[src/rtl/final_out_deser.sv]
// rtl/final_out_deser.sv - serial-to-parallel word packer with output FIFO
//
// Packs MSB-first bursts from a 1-bit valid-qualified stream into left-aligned
// WIDTH-bit words. Each word is tagged with its bit count and an end-of-burst
// flag, buffered in a DEPTH-entry FIFO, and offered on a valid/ready port.
//
// Ports:
//   clk         in   clock, rising edge
//   rst_n       in   asynchronous active-low reset
//   sin         in   serial data bit
//   sin_valid   in   sin is valid this cycle
//   dout        out  head-of-FIFO word, left-aligned, LSB zero-padded
//   dout_nbits  out  meaningful bits in dout (1..WIDTH)
//   dout_last   out  dout is the final word of its burst
//   dout_valid  out  FIFO non-empty
//   dout_ready  in   consumer accepts the head word
//   overflow    out  sticky: a word was dropped on a full FIFO

module final_out_deser #(
    parameter  int WIDTH = 8,
    parameter  int DEPTH = 4,
    localparam int NW    = $clog2(WIDTH + 1),
    localparam int AW    = $clog2(DEPTH)
) (
    input  logic             clk,
    input  logic             rst_n,
    input  logic             sin,
    input  logic             sin_valid,
    output logic [WIDTH-1:0] dout,
    output logic [NW-1:0]    dout_nbits,
    output logic             dout_last,
    output logic             dout_valid,
    input  logic             dout_ready,
    output logic             overflow
);

    localparam int EW = WIDTH + NW + 1;

    logic [WIDTH-1:0] sh;
    logic [NW-1:0]    cnt;

    logic             push;
    logic [WIDTH-1:0] push_data;
    logic [NW-1:0]    push_nbits;
    logic             push_last;
    logic [NW-1:0]    pad;

    logic [EW-1:0]    mem [DEPTH];
    logic [AW-1:0]    wr_ptr;
    logic [AW-1:0]    rd_ptr;
    logic [AW:0]      count;
    logic             full;
    logic             pop;
    logic             wr;
    logic [EW-1:0]    head;

    // A full word is only released once the next bit proves the burst goes
    // on (LAST=0); otherwise the idle cycle flushes it with LAST=1.
    always_comb begin
        push       = 1'b0;
        push_data  = sh;
        push_nbits = cnt;
        push_last  = 1'b0;
        pad        = NW'(WIDTH) - cnt;
        if (sin_valid) begin
            if (cnt == NW'(WIDTH)) begin
                push       = 1'b1;
                push_nbits = NW'(WIDTH);
            end
        end else if (cnt != '0) begin
            push      = 1'b1;
            push_data = sh << pad;
            push_last = 1'b1;
        end
    end

    always_ff @(posedge clk or negedge rst_n) begin
        if (!rst_n) begin
            sh  <= '0;
            cnt <= '0;
        end else if (sin_valid) begin
            if (cnt == NW'(WIDTH)) begin
                sh  <= {{(WIDTH-1){1'b0}}, sin};
                cnt <= NW'(1);
            end else begin
                sh  <= {sh[WIDTH-2:0], sin};
                cnt <= cnt + NW'(1);
            end
        end else begin
            cnt <= '0;
        end
    end

    assign full       = (count == (AW+1)'(DEPTH));
    assign dout_valid = (count != '0);
    assign pop        = dout_valid && dout_ready;
    // A pop in the same cycle frees the slot, so a full FIFO still accepts.
    assign wr         = push && (!full || pop);

    always_ff @(posedge clk or negedge rst_n) begin
        if (!rst_n) begin
            wr_ptr   <= '0;
            rd_ptr   <= '0;
            count    <= '0;
            overflow <= 1'b0;
        end else begin
            if (wr)
                wr_ptr <= wr_ptr + AW'(1);
            if (pop)
                rd_ptr <= rd_ptr + AW'(1);
            if (wr && !pop)
                count <= count + (AW+1)'(1);
            else if (!wr && pop)
                count <= count - (AW+1)'(1);
            if (push && !wr)
                overflow <= 1'b1;
        end
    end

    always_ff @(posedge clk) begin
        if (wr)
            mem[wr_ptr] <= {push_data, push_nbits, push_last};
    end

    // Head is masked while empty so outputs read zero in reset.
    assign head       = dout_valid ? mem[rd_ptr] : '0;
    assign dout       = head[EW-1 -: WIDTH];
    assign dout_nbits = head[NW:1];
    assign dout_last  = head[0];

endmodule

[config.mk]
export PLATFORM = asap7
export DESIGN_NAME = final_out_deser
export DESIGN_NICKNAME = d
export VERILOG_FILES = /design/src/rtl/final_out_deser.sv
export SDC_FILE = /design/constraint.sdc
export NUM_CORES = 1
export LEC_CHECK = 0
export ABC_AREA = 1
export BUFFER_PORTS_ARGS = -buffer_cell BUFx4_ASAP7_75t_R
export CORE_ASPECT_RATIO = 0.9
export CORE_MARGIN = 2
export CORE_UTILIZATION = 60
export CORNER = BC
export DETAILED_ROUTE_END_ITERATION = 12
export HOLD_SLACK_MARGIN = 12.0
export PLACE_DENSITY = 0.8
export SYNTH_ARGS = -nofsm -noshare
export SYNTH_HDL_FRONTEND = slang
export SYNTH_SLANG_ARGS = --single-unit
[constraint.sdc]
# times in ps, capacitances in fF
create_clock -name clk -period 690 [get_ports clk]
set_clock_uncertainty 15 [all_clocks]
set_input_delay 103.5 -clock clk [delete_from_list [all_inputs] [get_ports clk]]
set_output_delay 103.5 -clock clk [all_outputs]
set_load 0.5 [all_outputs]
---- Yosys cells after proc, flatten, opt, wreduce, memory -nomap -nowiden ----
Memory sizes are Yosys's and may differ from the RTL's.
Index checks and enable logic that the tools add are counted.
cells by class
  add/sub/neg operators ................... 6
  eq/ne operators ......................... 2
  shift-type cells ........................ 1
  multiplexer cells ....................... 16
  reduce and logical (&&, ||, !) cells .... 12
operator list
  kind                                                                 number
  8-bit two-way mux                                                    3
  4-bit two-way mux                                                    4
  13-bit two-way mux                                                   1
  8-bit by 4-bit << shifter with 8-bit output                          1
  1-bit two-way mux                                                    6
  3-bit two-way mux                                                    2
  1-bit logical AND                                                    5
  2-bit by 1-bit adder with 2-bit output (second input constant)       2
  4-bit by 1-bit adder with 4-bit output (second input constant)       1
  4-bit == test (second input constant)                                1
  4-bit nonzero test                                                   1
  4-bit subtractor (first input constant)                              1
  3-bit by 1-bit adder with 3-bit output (second input constant)       1
  3-bit == test (second input constant)                                1
  1-bit logical NOT                                                    3
  3-bit nonzero test                                                   1
  3-bit by 1-bit subtractor with 3-bit output (second input constant)  1
  2-bit nonzero test                                                   1
  1-bit logical OR                                                     1
storage, ports and cells
  register bits after elaboration ......... 20
  RAM bits ................................ 52
  bits of input ports ..................... 5
  logic and storage cells ................. 44
  memories ................................ 1
memories
  name  depth  width  read ports  clocked after memory_dff  wr ports  RTL line  source
  mem   4      13     1           0                         1         48        logic [EW-1:0] mem [DEPTH];

---- Longest topological paths before layout ----
Gate-level depths: netlist of the first run.
  depth after elaboration ................. 8
  depth in mapped cells ................... 10
  gate-level depth less buffers ........... 8

---- Worst setup path before layout of the first run ----
OpenSTA, ideal clock, no wires.
  path type ............................... input to register
  start point ............................. input port sin_valid
  end point ............................... memory mem[1][9] in the netlist's numbering
  setup time .............................. 14.7 ps
  arrival ................................. 241.4 ps
  required time ........................... 660.3 ps
  setup slack ............................. 419.0 ps
  stages .................................. 9
  buffers on the path ..................... 1
  path through ............................ INVx2 OAI21x1 INVx2 OAI21x1 NOR2x2 NAND2x2 BUFx12f NAND2x2 OAI21x1
between the ends
  word-level cells in the longest chain between the ends .. 4
  elaborated cells between the ends (all ways) .. 5
  those cells by class .................... 4 x mux; 1 x reduce/logical
ends and longest elaborated chain
  element                                  RTL line  source
  start, declared                          28        input logic sin_valid,
  1-bit two-way mux                        65        if (sin_valid) begin
  1-bit logical AND                        98        assign wr = push && (!full || pop);
  1-bit two-way mux                        121       if (wr)
  1-bit two-way mux (not written as such)  122       mem[wr_ptr] <= {push_data, push_nbits, push_last};
  end, declared                            48
Several ways; a longest one is shown, not always the timed one.

---- Final worst setup path of the first run ----
  start point ............................. register rd_ptr[1]
  end point ............................... output port dout[7]
between the ends
  word-level cells in the longest chain between the ends .. 2
ends and longest elaborated chain
  element                 RTL line  source
  start, declared         50        logic [AW-1:0] rd_ptr;
  start signal, assigned  110       rd_ptr <= rd_ptr + AW'(1);
  memory read 4 x 13 bit  n/a
  13-bit two-way mux      126       assign head = dout_valid ? mem[rd_ptr] : '0;
  end, declared           29        output logic [WIDTH-1:0] dout,
Every way passes these cells.

==> impl_metrics.prom, run 1 <==
# TYPE chip_impl_metric gauge
chip_impl_info{name="timing.critical_path.slowest_stage_cell",value="DFFASRHQNx1_ASAP7_75t_R"} 1
chip_impl_metric{name="grt_first_pass_wirelength",unit="um"} 1637
chip_impl_metric{name="critical_path_required",unit="ps"} 572
chip_impl_metric{name="start_util",unit="%"} 62.80
chip_impl_info{name="outcome",value="finished clean"} 1
chip_impl_metric{name="post-route-worst-setup-slack",unit="ps"} 229.4
chip_impl_metric{name="numCtsBuffers",unit=""} 9
chip_impl_metric{name="multiInputGateArea",unit="um^2"} 31.24
chip_impl_info{name="sequence_of_cells_on_the_critical_path",value="INVx1 -> AO21x1 -> AO21x1 -> AOI21x1 -> BUFx4"} 1
chip_impl_metric{name="ys.warnings.count",unit=""} 1
chip_impl_metric{name="dp_cells",unit=""} 557
chip_impl_metric{name="synth_cell_types",unit=""} 30
chip_impl_metric{name="ff_to_ff_setup_slack",unit="ps"} 321
chip_impl_metric{name="post_cts_hold_buffer_count",unit=""} 0
chip_impl_metric{name="max_cap_violations",unit=""} 0
chip_impl_metric{name="power.leakage",unit="nW"} 34.72
chip_impl_info{name="worstHoldEndpoint",value="overflow$_DFFE_PN0P_"} 1
chip_impl_metric{name="min_period",unit="ps"} 460.6
chip_impl_metric{name="area_of_the_core",unit="um^2"} 96.17
chip_impl_metric{name="vdd.ir_drop.worst",unit="V"} 0.004486
chip_impl_metric{name="final_max_tran_viols",unit=""} 0
chip_impl_metric{name="cp.arrival",unit="ps"} 342
chip_impl_metric{name="cell_row_count",unit=""} 34
chip_impl_metric{name="final_net_count",unit=""} 505
chip_impl_metric{name="biggest_cell_delay_along_the_critical_path",unit="ps"} 108
chip_impl_metric{name="worstRegToRegCells",unit=""} 7
chip_impl_metric{name="htree_levels",unit=""} 3
chip_impl_info{name="crit-reg2reg-capture",value="mem[3][1]$_DFFE_PP_"} 1
chip_impl_info{name="critPathCaptureType",value="primary output"} 1
chip_impl_metric{name="p_per_cell_area",unit="mW/mm^2"} 12260
chip_impl_metric{name="initialDrtViolationCount",unit=""} 77
chip_impl_metric{name="die_width",unit="um"} 14.58
chip_impl_metric{name="vias_per_cell",unit=""} 6.580
chip_impl_info{name="tritoncts_clock_tree",value="built"} 1
chip_impl_metric{name="ctsResizeCount",unit=""} 0
chip_impl_metric{name="clock_sinks",unit=""} 72
chip_impl_metric{name="setup-violations-final",unit=""} 0
chip_impl_metric{name="die_y",unit="um"} 13.52
chip_impl_metric{name="register_area",unit="um^2"} 22.74
chip_impl_metric{name="vias_in_the_first_global_route",unit=""} 3564
chip_impl_metric{name="design.portCount",unit=""} 20
chip_impl_info{name="critPathLaunchType",value="flip-flop"} 1
chip_impl_metric{name="syn_inst_count",unit=""} 473
chip_impl_metric{name="overflow",unit=""} 0
chip_impl_info{name="root_buffer",value="BUFx2_ASAP7_75t_R"} 1
chip_impl_info{name="layout.cells.most_common_list",value="INVx1_ASAP7_75t_R (78), OAI21x1_ASAP7_75t_R (66), AO21x1_ASAP7_75t_R (60)"} 1
chip_impl_metric{name="ys_ff_latch",unit=""} 72
chip_impl_info{name="worst-setup-path-type",value="reg -> out"} 1
chip_impl_metric{name="final_layout_size_suffix_gt1_share",unit="%"} 15.48
chip_impl_metric{name="synthToLayoutAreaGrowth",unit="%"} 5.795
chip_impl_info{name="final_common_cell",value="INVx1_ASAP7_75t_R"} 1
chip_impl_info{name="hold_path_startpoint",value="overflow$_DFFE_PN0P_"} 1
chip_impl_metric{name="setup_tns",unit="ps"} 0
chip_impl_metric{name="num-fill-cells",unit=""} 527
chip_impl_info{name="critical_path.most_common_cell",value="AO21x1_ASAP7_75t_R"} 1
chip_impl_metric{name="dp.final_hpwl",unit="um"} 690.6
chip_impl_metric{name="detailedRoute.firstPassIterationCount",unit=""} 2
chip_impl_metric{name="stdcell_count",unit=""} 572
chip_impl_metric{name="max_freq",unit="MHz"} 2171
chip_impl_metric{name="ys_seq_area_share",unit="%"} 37.66
chip_impl_metric{name="post_drt_antenna_nets",unit=""} 0
chip_impl_metric{name="io_buffers",unit=""} 19
chip_impl_metric{name="die_area",unit="um^2"} 197.0
chip_impl_metric{name="route.vias.total",unit=""} 3764
chip_impl_metric{name="worstSkewPairLatency",unit="ps"} 46
chip_impl_metric{name="cts.clk_slew.worst_paths",unit="ps"} 26
chip_impl_info{name="grt_setup_unrepaired",value="no"} 1
chip_impl_metric{name="drc",unit=""} 0
chip_impl_metric{name="min_period_over_period",unit="%"} 66.75
chip_impl_metric{name="place.gp.congestion",unit=""} 0.5447
chip_impl_metric{name="grt_start_max_net_pins",unit=""} 29
chip_impl_metric{name="post-cts-setup-buffers",unit=""} 0
chip_impl_metric{name="totalWireLength",unit="um"} 957
chip_impl_metric{name="syn_avg_cell_area",unit="um^2"} 0.1277
chip_impl_metric{name="mappedNetlistArea",unit="um^2"} 60.39
chip_impl_metric{name="worst_slew_pin_slew",unit="ps"} 183.1
chip_impl_metric{name="antenna_cells_inserted",unit=""} 0
chip_impl_info{name="worst_reg2reg_path_startpoint",value="cnt[0]$_DFF_PN0_"} 1
chip_impl_metric{name="relSlewSlack",unit="%"} 42.77
chip_impl_metric{name="hold_violations",unit=""} 0
chip_impl_metric{name="min_delay_path_depth",unit=""} 1
chip_impl_metric{name="grt_use_total",unit="%"} 6.261
chip_impl_metric{name="pre_cts_ws",unit="ps"} 287.5
chip_impl_metric{name="wire_per_inst",unit="um"} 1.673
chip_impl_metric{name="deepest_clock_path_buffer_count",unit=""} 2
chip_impl_metric{name="cp_max_fo",unit=""} 28
chip_impl_info{name="holdCritPathClass",value="reg -> reg"} 1
==> synth_stat cells (all sizes together) <==
cell type,number,area [um^2]
NAND3,6,0.9623
AOI21,26,3.033
DFFASRHQN,20,7.582
INV,83,3.791
OR3,1,0.08748
NAND2,76,7.873
BUF,22,2.566
AO22,1,0.1312
OAI22,1,0.1458
AND3,6,0.5249
OR2,1,0.08748
NOR3,3,0.4811
XNOR2,1,0.1604
OA21,1,0.1021
AOI22,1,0.1458
AO21,60,5.249
OAI21,66,7.698
XOR2,7,1.123
AND2,6,0.5249
TIEHI,1,0.04374
NOR2,32,2.916
DFFHQN,52,15.16
==> cell families after synthesis <==
kind of cell,synth area share [%]
XOR/XNOR,2.125
flip-flops,37.66
AO/OA/AOI/OAI,27.33
buffers and inverters,10.53
AND/OR/NAND/NOR,22.28
other,0.07243
==> sequential cells by signal, summed over array words and instances, names as in the netlist <==
register,count
mem,52
sh,8
cnt,4
count,3
rd_ptr,2
wr_ptr,2
overflow,1
==> metrics by stage <==
stage                     hold slack, ps  utilization, %  total power, mW  instance area, um^2
final                              22.04           66.43           0.7836                63.89
after global placement             21.98           65.07           0.6968                62.58
after detailed placement           22.35           65.07           0.7021                62.58
after global routing               23.88           66.43           0.8154                63.89
after floorplan                    20.92               -           0.6324                61.22
after CTS                          22.39           66.43           0.7888                63.89
==> critical path, delay by kind of cell (launching register included) <==
family                 cells  cell delay (ps)
AO/OA/AOI/OAI              3               62
flip-flops                 1              108
buffers and inverters      2              118
==> power by group <==
part | internal (mW) | leakage, nW | switching [mW]
Clock | 0.0331 | 0.924 | 0.0578
Sequential | 0.251 | 10.7 | 0.0563
Combinational | 0.188 | 23.1 | 0.198
==> layout make-up <==
cell class	instances	share of cell area (%)
clock buffers	11	1.506
clock inverters	4	0.5477
flip-flops and latches	72	35.60
inverters	83	5.933
multi-input cells	295	48.90
repair buffers	19	3.035
well taps	68	3.104
tie cells	20	1.369
==> routing by layer <==
layer	share of wire [%]	routed length [um]	vias to the layer above	GRT usage, %
M7	0	0	-	0
M6	0	0	0	0
M5	1.9	18	0	1.445
M4	6.7	64	24	2.021
M3	51	489	134	12.89
M2	40	385	2082	13.97
M1	-	-	1524	-
==> how the worst max path moves through the flow <==
| stage | slack (ps) | from | depth (start not counted) | to |
|---|---|---|---|---|
| 2_1_floorplan | 419 | sin_valid | 9 | mem[1][9]$_DFFE_PP_ |
| 4_1_cts | 233 | rd_ptr[1]$_DFFE_PN0P_ | 5 | dout_nbits[2] |
| 3_3_place_gp | 290 | rd_ptr[1]$_DFFE_PN0P_ | 5 | dout_nbits[0] |
| 3_5_place_dp | 287 | rd_ptr[1]$_DFFE_PN0P_ | 5 | dout[7] |
| 6_report | 229 | rd_ptr[1]$_DFFE_PN0P_ | 5 | dout[7] |
| 5_1_grt | 219 | rd_ptr[1]$_DFFE_PN0P_ | 5 | dout[2] |
Note: power is estimated with default switching activity, not from simulation.
==> inputs of run 2 (changes only) <==
==> constraint.sdc (replaced) <==
# times in ps, capacitances in fF
create_clock -name clk -period 470 [get_ports clk]
set_clock_uncertainty 15 [all_clocks]
set_input_delay 70.5 -clock clk [delete_from_list [all_inputs] [get_ports clk]]
set_output_delay 70.5 -clock clk [all_outputs]
set_load 0.5 [all_outputs]
==> run 2 against run 1 <==
  * Sequential power up 41%
  * First-iteration DRC count down 34%
  * Setup slack worse by 120 ps
  * Count of clock-buffer cells in the layout up 1
  * Core utilization up 0.56 points
  * Critical endpoint is now dout_nbits[2]
==> impl_metrics.prom, run 2 (synthesis results as in run 1) <==
# TYPE chip_impl_metric gauge
chip_impl_info{name="outcome",value="finished clean"} 1
chip_impl_metric{name="totalWireLength",unit="um"} 961
chip_impl_metric{name="die_width",unit="um"} 14.58
chip_impl_info{name="grt.busiest_layer",value="M2"} 1
chip_impl_metric{name="relSlewSlack",unit="%"} 54.84
chip_impl_metric{name="final_layout_size_suffix_gt1_share",unit="%"} 16.14
chip_impl_metric{name="number_of_flip_flops_under_the_largest_register_name",unit=""} 52
chip_impl_metric{name="grt_use_total",unit="%"} 6.337
chip_impl_metric{name="design.portCount",unit=""} 20
chip_impl_metric{name="cts.clk_slew.worst_paths",unit="ps"} 30
chip_impl_metric{name="start_util",unit="%"} 62.80
chip_impl_metric{name="grt_first_pass_wirelength",unit="um"} 1637
chip_impl_metric{name="clock_sinks",unit=""} 72
chip_impl_metric{name="vias_in_the_first_global_route",unit=""} 3496
chip_impl_metric{name="sequentialPowerShare",unit="%"} 37.0
chip_impl_metric{name="numCtsBuffers",unit=""} 9
chip_impl_metric{name="max_cap_violations",unit=""} 0
chip_impl_metric{name="p_sw",unit="mW"} 0.4616
chip_impl_metric{name="die_y",unit="um"} 13.52
chip_impl_metric{name="setup-violations-final",unit=""} 0
chip_impl_metric{name="deepest_clock_path_buffer_count",unit=""} 2
chip_impl_metric{name="htree_levels",unit=""} 3
chip_impl_metric{name="multiInputGateArea",unit="um^2"} 31.24
chip_impl_metric{name="max_freq",unit="MHz"} 2753
chip_impl_metric{name="wire_per_inst",unit="um"} 1.668
chip_impl_metric{name="area_of_the_core",unit="um^2"} 96.17
chip_impl_metric{name="grt_start_max_net_pins",unit=""} 29
chip_impl_metric{name="register_area",unit="um^2"} 22.74
chip_impl_metric{name="antenna_cells_inserted",unit=""} 0
chip_impl_metric{name="globalRoutem3Util",unit="%"} 13.07
chip_impl_info{name="grt_setup_unrepaired",value="no"} 1
chip_impl_metric{name="comb_power_share",unit="%"} 49.7
chip_impl_metric{name="power.leakage",unit="nW"} 35.20
chip_impl_metric{name="cell_row_count",unit=""} 34
chip_impl_metric{name="cp.arrival",unit="ps"} 278
chip_impl_info{name="worst-setup-path-type",value="reg -> out"} 1
chip_impl_metric{name="drc",unit=""} 0
chip_impl_info{name="root_buffer",value="BUFx2_ASAP7_75t_R"} 1
chip_impl_metric{name="m4_wire_length",unit="um"} 61
chip_impl_info{name="largest_registers",value="mem: 52 flops, sh: 8 flops, cnt: 4 flops"} 1
chip_impl_metric{name="hold_violations",unit=""} 0
chip_impl_metric{name="io_buffers",unit=""} 19
chip_impl_metric{name="worstSkewPairLatency",unit="ps"} 49
chip_impl_metric{name="share_of_total_power_in_the_clock_network",unit="%"} 13.2
chip_impl_metric{name="m4_usage",unit="%"} 2.121
chip_impl_metric{name="worstRegToRegCells",unit=""} 7
chip_impl_metric{name="place.gp.congestion",unit=""} 0.5516
chip_impl_info{name="largest_register",value="mem"} 1
chip_impl_info{name="crit-reg2reg-capture",value="mem[1][2]$_DFFE_PP_"} 1
chip_impl_metric{name="die_area",unit="um^2"} 197.0
chip_impl_metric{name="vias_per_cell",unit=""} 6.455
chip_impl_info{name="worst_reg2reg_path_startpoint",value="cnt[1]$_DFF_PN0_"} 1
chip_impl_metric{name="num-fill-cells",unit=""} 511
chip_impl_metric{name="internal_power",unit="mW"} 0.7115
chip_impl_metric{name="route.vias.total",unit=""} 3718
chip_impl_info{name="layout.cells.most_common_list",value="INVx1_ASAP7_75t_R (78), OAI21x1_ASAP7_75t_R (66), AO21x1_ASAP7_75t_R (60)"} 1
chip_impl_info{name="critPathLaunchType",value="flip-flop"} 1
chip_impl_metric{name="dpl_cell_area",unit="um^2"} 62.75
chip_impl_metric{name="worst_slew_pin_slew",unit="ps"} 144.5
chip_impl_metric{name="cp_max_fo",unit=""} 28
chip_impl_info{name="holdCritPathClass",value="in -> async"} 1
chip_impl_metric{name="detailedRoute.firstPassIterationCount",unit=""} 3
chip_impl_metric{name="grt_util_m2",unit="%"} 13.93
chip_impl_metric{name="critical_path_required",unit="ps"} 385
chip_impl_info{name="tritoncts_clock_tree",value="built"} 1
chip_impl_info{name="critPathCaptureType",value="primary output"} 1
chip_impl_metric{name="initialDrtViolationCount",unit=""} 51
chip_impl_metric{name="post-route-cell-area",unit="um^2"} 64.43
chip_impl_metric{name="vdd.ir_drop.worst",unit="V"} 0.009757
chip_impl_metric{name="post-route-worst-setup-slack",unit="ps"} 106.7
chip_impl_info{name="final_common_cell",value="INVx1_ASAP7_75t_R"} 1
chip_impl_metric{name="final_net_count",unit=""} 508
chip_impl_metric{name="route.m3.wl",unit="um"} 496
chip_impl_metric{name="final_max_tran_viols",unit=""} 0
chip_impl_metric{name="ff_to_ff_setup_slack",unit="ps"} 148
chip_impl_metric{name="overflow",unit=""} 0
chip_impl_metric{name="min_period",unit="ps"} 363.3
chip_impl_metric{name="drt-m2-wl",unit="um"} 382
chip_impl_metric{name="setup_tns",unit="ps"} 0
chip_impl_metric{name="p_per_cell_area",unit="mW/mm^2"} 18210
chip_impl_metric{name="netSwitchingFraction",unit="%"} 39.34
chip_impl_metric{name="post_drt_antenna_nets",unit=""} 0
chip_impl_metric{name="synthToLayoutAreaGrowth",unit="%"} 6.688
chip_impl_metric{name="pre_cts_ws",unit="ps"} 158.3
chip_impl_metric{name="min_period_over_period",unit="%"} 77.29
chip_impl_metric{name="dp.final_hpwl",unit="um"} 710.5
-- run 2: power by group through the flow --
| stage | clock, mW | sequential, mW | combinational (mW) |
|---|---|---|---|
| 2_1_floorplan | 0 | 0.429 | 0.499 |
| 3_3_place_gp | 0 | 0.444 | 0.580 |
| 3_5_place_dp | 0 | 0.444 | 0.589 |
| 4_1_cts | 0.157 | 0.435 | 0.590 |
| 5_1_grt | 0.163 | 0.440 | 0.617 |
| 6_report | 0.155 | 0.434 | 0.584 |
-- run 2: metrics by stage --
| step | std cells | power (mW) | utilization (%) | hold slack (ps) |
|---|---|---|---|---|
| 2_1_floorplan | 492 | 0.9283 | - | 20.92 |
| 3_3_place_gp | 559 | 1.024 | 65.25 | 22.11 |
| 3_5_place_dp | 559 | 1.032 | 65.25 | 23.30 |
| 4_1_cts | 576 | 1.182 | 67.00 | 18.53 |
| 5_1_grt | 576 | 1.220 | 67.00 | 17.01 |
| 6_report | 576 | 1.173 | 67.00 | 20.12 |
-- run 2: cell type report --
class | count | area share [%]
tap | 68 | 3.078
tie | 20 | 1.358
clock inverter | 4 | 0.4979
timing repair buffer | 22 | 3.394
multi-input combinational | 295 | 48.50
sequential | 72 | 35.30
inverter | 83 | 5.884
clock buffer | 12 | 1.991
-- run 2: what timing repair did --
item / 4_1_cts / 5_1_grt
setup buffers: 0 / 0
resized for setup: 0 / 0
hold buffers: 1 / 0
hold endpoints to repair: 20 / 0
-- run 2: critical path: stages, from the launching register on --
cell	delay (ps)
DFFASRHQNx1_ASAP7_75t_R	43
BUFx3_ASAP7_75t_R	31
INVx1_ASAP7_75t_R	62
AO21x1_ASAP7_75t_R	33
AO21x1_ASAP7_75t_R	18
AOI21x1_ASAP7_75t_R	9
BUFx4_ASAP7_75t_R	23
-- run 2: worst max-delay path by stage --
stage,from,to,slack (ps),depth (start not counted)
floorplan,sin_valid,mem[1][9]$_DFFE_PP_,232,9
global route,rd_ptr[1]$_DFFE_PN0P_,dout_nbits[1],93,6
detailed placement,sin_valid,mem[3][1]$_DFFE_PP_,158,9
CTS,rd_ptr[1]$_DFFE_PN0P_,dout_nbits[2],108,6
global placement,sin_valid,mem[3][1]$_DFFE_PP_,163,9
finish,rd_ptr[1]$_DFFE_PN0P_,dout_nbits[2],107,6
-- run 2: layer usage --
metal / up-vias / share of wire [%]
M6: 0 / 0
M7: - / 0
M4: 24 / 6.3
M5: 0 / 2.1
M3: 143 / 52
M2: 2020 / 40
M1: 1531 / -
==> inputs of run 3 (changes only) <==
--- a/config.mk
+++ b/config.mk
@@ -9,11 +9,11 @@
 export BUFFER_PORTS_ARGS = -buffer_cell BUFx4_ASAP7_75t_R
 export CORE_ASPECT_RATIO = 0.9
 export CORE_MARGIN = 2
-export CORE_UTILIZATION = 60
+export CORE_UTILIZATION = 56
 export CORNER = BC
 export DETAILED_ROUTE_END_ITERATION = 12
 export HOLD_SLACK_MARGIN = 12.0
-export PLACE_DENSITY = 0.8
+export PLACE_DENSITY = 0.78
 export SYNTH_ARGS = -nofsm -noshare
 export SYNTH_HDL_FRONTEND = slang
 export SYNTH_SLANG_ARGS = --single-unit
==> constraint.sdc (replaced) <==
# times in ps, capacitances in fF
create_clock -name clk -period 330 [get_ports clk]
set_clock_uncertainty 15 [all_clocks]
set_input_delay 49.5 -clock clk [delete_from_list [all_inputs] [get_ports clk]]
set_output_delay 49.5 -clock clk [all_outputs]
set_load 0.5 [all_outputs]
==> run 3 against run 2 <==
  * Critical path depth did not move
  * Die area is 5.1% higher
  * Non-clock buffer count grew 12
  * Power grew 43%
  * Core utilization decreased by 3.0 points
  * Clock power grew 38%
  * Sequential share of layout area is 0.64 points lower
  * First-iteration DRC count up 16%
  * Critical endpoint is now dout_nbits[3]
  * Highest routed layer unchanged
==> impl_metrics.prom, run 3 (synthesis results as in run 1) <==
# TYPE chip_impl_metric gauge
chip_impl_metric{name="grt_start_max_net_pins",unit=""} 28
chip_impl_metric{name="critical_path.n_buffers_inverters",unit=""} 3
chip_impl_metric{name="cp.arrival",unit="ps"} 228
chip_impl_metric{name="p_per_cell_area",unit="mW/mm^2"} 25590
chip_impl_info{name="layout.cells.most_common_list",value="INVx1_ASAP7_75t_R (78), OAI21x1_ASAP7_75t_R (66), AO21x1_ASAP7_75t_R (60)"} 1
chip_impl_metric{name="antenna_cells_inserted",unit=""} 0
chip_impl_metric{name="cp_max_fo",unit=""} 15
chip_impl_metric{name="deepest_clock_path_buffer_count",unit=""} 2
chip_impl_metric{name="vias_per_cell",unit=""} 6.496
chip_impl_info{name="sequence_of_cells_on_the_critical_path",value="BUFx3 -> INVx1 -> AO21x1 -> AO21x1 -> AOI21x1 -> BUFx4"} 1
chip_impl_info{name="outcome",value="finished clean"} 1
chip_impl_metric{name="drt-m2-wl",unit="um"} 399
chip_impl_metric{name="biggest_cell_delay_along_the_critical_path",unit="ps"} 42
chip_impl_metric{name="drc",unit=""} 0
chip_impl_metric{name="io_buffers",unit=""} 19
chip_impl_info{name="timing.critical_path.slowest_stage_cell",value="INVx1_ASAP7_75t_R"} 1
chip_impl_metric{name="area_of_the_core",unit="um^2"} 102.6
chip_impl_info{name="critPathTopFamily",value="buffers and inverters"} 1
chip_impl_info{name="final_common_cell",value="INVx1_ASAP7_75t_R"} 1
chip_impl_metric{name="route.m3.wl",unit="um"} 503
chip_impl_metric{name="design.portCount",unit=""} 20
chip_impl_metric{name="dpl_cell_area",unit="um^2"} 63.77
chip_impl_metric{name="route.vias.total",unit=""} 3826
chip_impl_metric{name="grt_first_pass_wirelength",unit="um"} 1652
chip_impl_metric{name="sequentialPowerShare",unit="%"} 36.1
chip_impl_metric{name="initialDrtViolationCount",unit=""} 59
chip_impl_metric{name="htree_levels",unit=""} 3
chip_impl_metric{name="detailedRoute.firstPassIterationCount",unit=""} 3
chip_impl_metric{name="stdcell_count",unit=""} 589
chip_impl_metric{name="hold_violations",unit=""} 0
chip_impl_metric{name="share_of_total_power_in_the_clock_network",unit="%"} 12.7
chip_impl_metric{name="final_layout_size_suffix_gt1_share",unit="%"} 17.92
chip_impl_metric{name="dp_cells",unit=""} 570
chip_impl_info{name="critPathLaunchType",value="flip-flop"} 1
chip_impl_metric{name="vdd.ir_drop.worst",unit="V"} 0.01095
chip_impl_metric{name="worstSkewPairLatency",unit="ps"} 47
chip_impl_metric{name="post-route-cell-area",unit="um^2"} 65.61
chip_impl_info{name="critPathCaptureType",value="primary output"} 1
chip_impl_metric{name="max_freq",unit="MHz"} 3417
chip_impl_metric{name="timing.hold.ws",unit="ps"} 14.81
chip_impl_metric{name="netSwitchingFraction",unit="%"} 38.84
chip_impl_metric{name="die_y",unit="um"} 13.85
chip_impl_metric{name="setup-violations-final",unit=""} 0
chip_impl_info{name="largest_registers",value="mem: 52 flops, sh: 8 flops, cnt: 4 flops"} 1
chip_impl_metric{name="setup_tns",unit="ps"} 0
chip_impl_metric{name="power.leakage",unit="nW"} 36.72
chip_impl_metric{name="numCtsBuffers",unit=""} 9
chip_impl_metric{name="clock_sinks",unit=""} 72
chip_impl_info{name="grt_setup_unrepaired",value="no"} 1
chip_impl_metric{name="overflow",unit=""} 0
chip_impl_metric{name="max_cap_violations",unit=""} 0
chip_impl_metric{name="cts.clk_slew.worst_paths",unit="ps"} 19
chip_impl_metric{name="dp.final_hpwl",unit="um"} 749.4
chip_impl_metric{name="post_drt_antenna_nets",unit=""} 0
chip_impl_metric{name="internal_power",unit="mW"} 1.027
chip_impl_metric{name="p_sw",unit="mW"} 0.6520
chip_impl_info{name="critical_path.most_common_cell",value="AO21x1_ASAP7_75t_R"} 1
chip_impl_metric{name="min_period_over_period",unit="%"} 88.68
chip_impl_info{name="tritoncts_clock_tree",value="built"} 1
chip_impl_metric{name="place.gp.congestion",unit=""} 0.5281
chip_impl_metric{name="cell_row_count",unit=""} 35
chip_impl_metric{name="wire_per_inst",unit="um"} 1.677
chip_impl_metric{name="number_of_flip_flops_under_the_largest_register_name",unit=""} 52
chip_impl_metric{name="synthToLayoutAreaGrowth",unit="%"} 8.644
chip_impl_metric{name="relSlewSlack",unit="%"} 59.33
chip_impl_metric{name="min_period",unit="ps"} 292.7
chip_impl_metric{name="start_util",unit="%"} 58.88
chip_impl_info{name="largest_register",value="mem"} 1
chip_impl_metric{name="critical_path_required",unit="ps"} 266
chip_impl_metric{name="totalWireLength",unit="um"} 988
chip_impl_info{name="root_buffer",value="BUFx4_ASAP7_75t_R"} 1
chip_impl_metric{name="die_width",unit="um"} 14.95
chip_impl_metric{name="comb_power_share",unit="%"} 51.2
chip_impl_metric{name="design_power_total",unit="mW"} 1.679
chip_impl_info{name="worst-setup-path-type",value="reg -> out"} 1
chip_impl_metric{name="final_net_count",unit=""} 520
chip_impl_metric{name="final_max_tran_viols",unit=""} 0
chip_impl_metric{name="grt_use_total",unit="%"} 5.930
chip_impl_metric{name="die_area",unit="um^2"} 207.0
chip_impl_metric{name="worst_slew_pin_slew",unit="ps"} 130.1
chip_impl_info{name="holdCritPathClass",value="in -> reg"} 1
chip_impl_metric{name="m4_wire_length",unit="um"} 71
chip_impl_metric{name="vias_in_the_first_global_route",unit=""} 3635
## run 3: cell types whose count changed in the layout (fill, tap and decap cells not counted)
cell / previous run / this run
INVx2_ASAP7_75t_R: 4 / 5
BUFx3_ASAP7_75t_R: 2 / 8
INVx3_ASAP7_75t_R: 3 / 2
BUFx24_ASAP7_75t_R: 1 / 0
BUFx2_ASAP7_75t_R: 11 / 5
INVx5_ASAP7_75t_R: 1 / 0
BUFx6f_ASAP7_75t_R: 0 / 3
BUFx4_ASAP7_75t_R: 19 / 28
BUFx12_ASAP7_75t_R: 0 / 1
## run 3: layer usage
| layer | vias to the layer above | global-route usage [%] | part of all wire [%] |
|---|---|---|---|
| M1 | 1554 | - | - |
| M2 | 2082 | 13.49 | 40 |
| M3 | 168 | 12.42 | 51 |
| M4 | 22 | 1.531 | 7.2 |
| M5 | 0 | 1.177 | 1.3 |
| M6 | 0 | 0 | 0 |
| M7 | - | 0 | 0 |
## run 3: timing repair
| item | CTS | global route |
|---|---|---|
| hold endpoints to repair | 22 | 0 |
| resized for setup | 0 | 0 |
| setup endpoints to repair | 0 | 0 |
| setup buffers | 0 | 0 |
| hold buffers | 4 | 0 |
## run 3: path summary, 6_finish.rpt
path	startpoint	slack, ps	cells after the start	end
worst max-delay path	rd_ptr[0]$_DFFE_PN0P_	37	6	dout_nbits[3]
worst min-delay path	sin	15	3	sh[0]$_DFFE_PN0P_
worst max register to register	cnt[3]$_DFF_PN0_	59	7	mem[3][12]$_DFFE_PP_
worst min register to register	overflow$_DFFE_PN0P_	22	1	overflow$_DFFE_PN0P_
max in group asynchronous	rst_n	259	3	sh[1]$_DFFE_PN0P_
min in group asynchronous	rst_n	23	3	count[0]$_DFFE_PN0P_
## run 3: worst reg2reg max path, stage by stage, from the launching register on
cell                     delay (ps)
DFFASRHQNx1_ASAP7_75t_R          70
NOR3x1_ASAP7_75t_R               34
OAI21x1_ASAP7_75t_R              35
NOR2x2_ASAP7_75t_R               22
NAND2x2_ASAP7_75t_R              33
BUFx6f_ASAP7_75t_R               32
NAND2x1_ASAP7_75t_R              13
OAI21x1_ASAP7_75t_R               7
## run 3: cell type report
type / instances / area [um^2]
Clock buffer: 12 / 1.341
Fill cell: 562 / 36.96
Sequential cell: 72 / 22.74
Inverter: 83 / 3.791
Timing Repair Buffer: 34 / 3.368
Multi-Input combinational cell: 295 / 31.24
Clock inverter: 3 / 0.2041
Tap cell: 70 / 2.041
Tie cell: 20 / 0.8748
## run 3: per-stage QoR
stage,util [%],setup WS (ps)
2_1_floorplan,-,101.4
3_3_place_gp,62.17,52.89
3_5_place_dp,62.17,49.40
4_1_cts,63.97,38.85
5_1_grt,63.97,28.16
6_report,63.97,37.35
## run 3: power groups by stage
| stage | Clock, mW | Combinational, mW | Sequential [mW] |
|---|---|---|---|
| final | 0.214 | 0.859 | 0.606 |
| after global routing | 0.226 | 0.902 | 0.613 |
| after CTS | 0.216 | 0.866 | 0.606 |
| after detailed placement | 0 | 0.864 | 0.618 |
| after global placement | 0 | 0.855 | 0.616 |
| after floorplan | 0 | 0.711 | 0.611 |
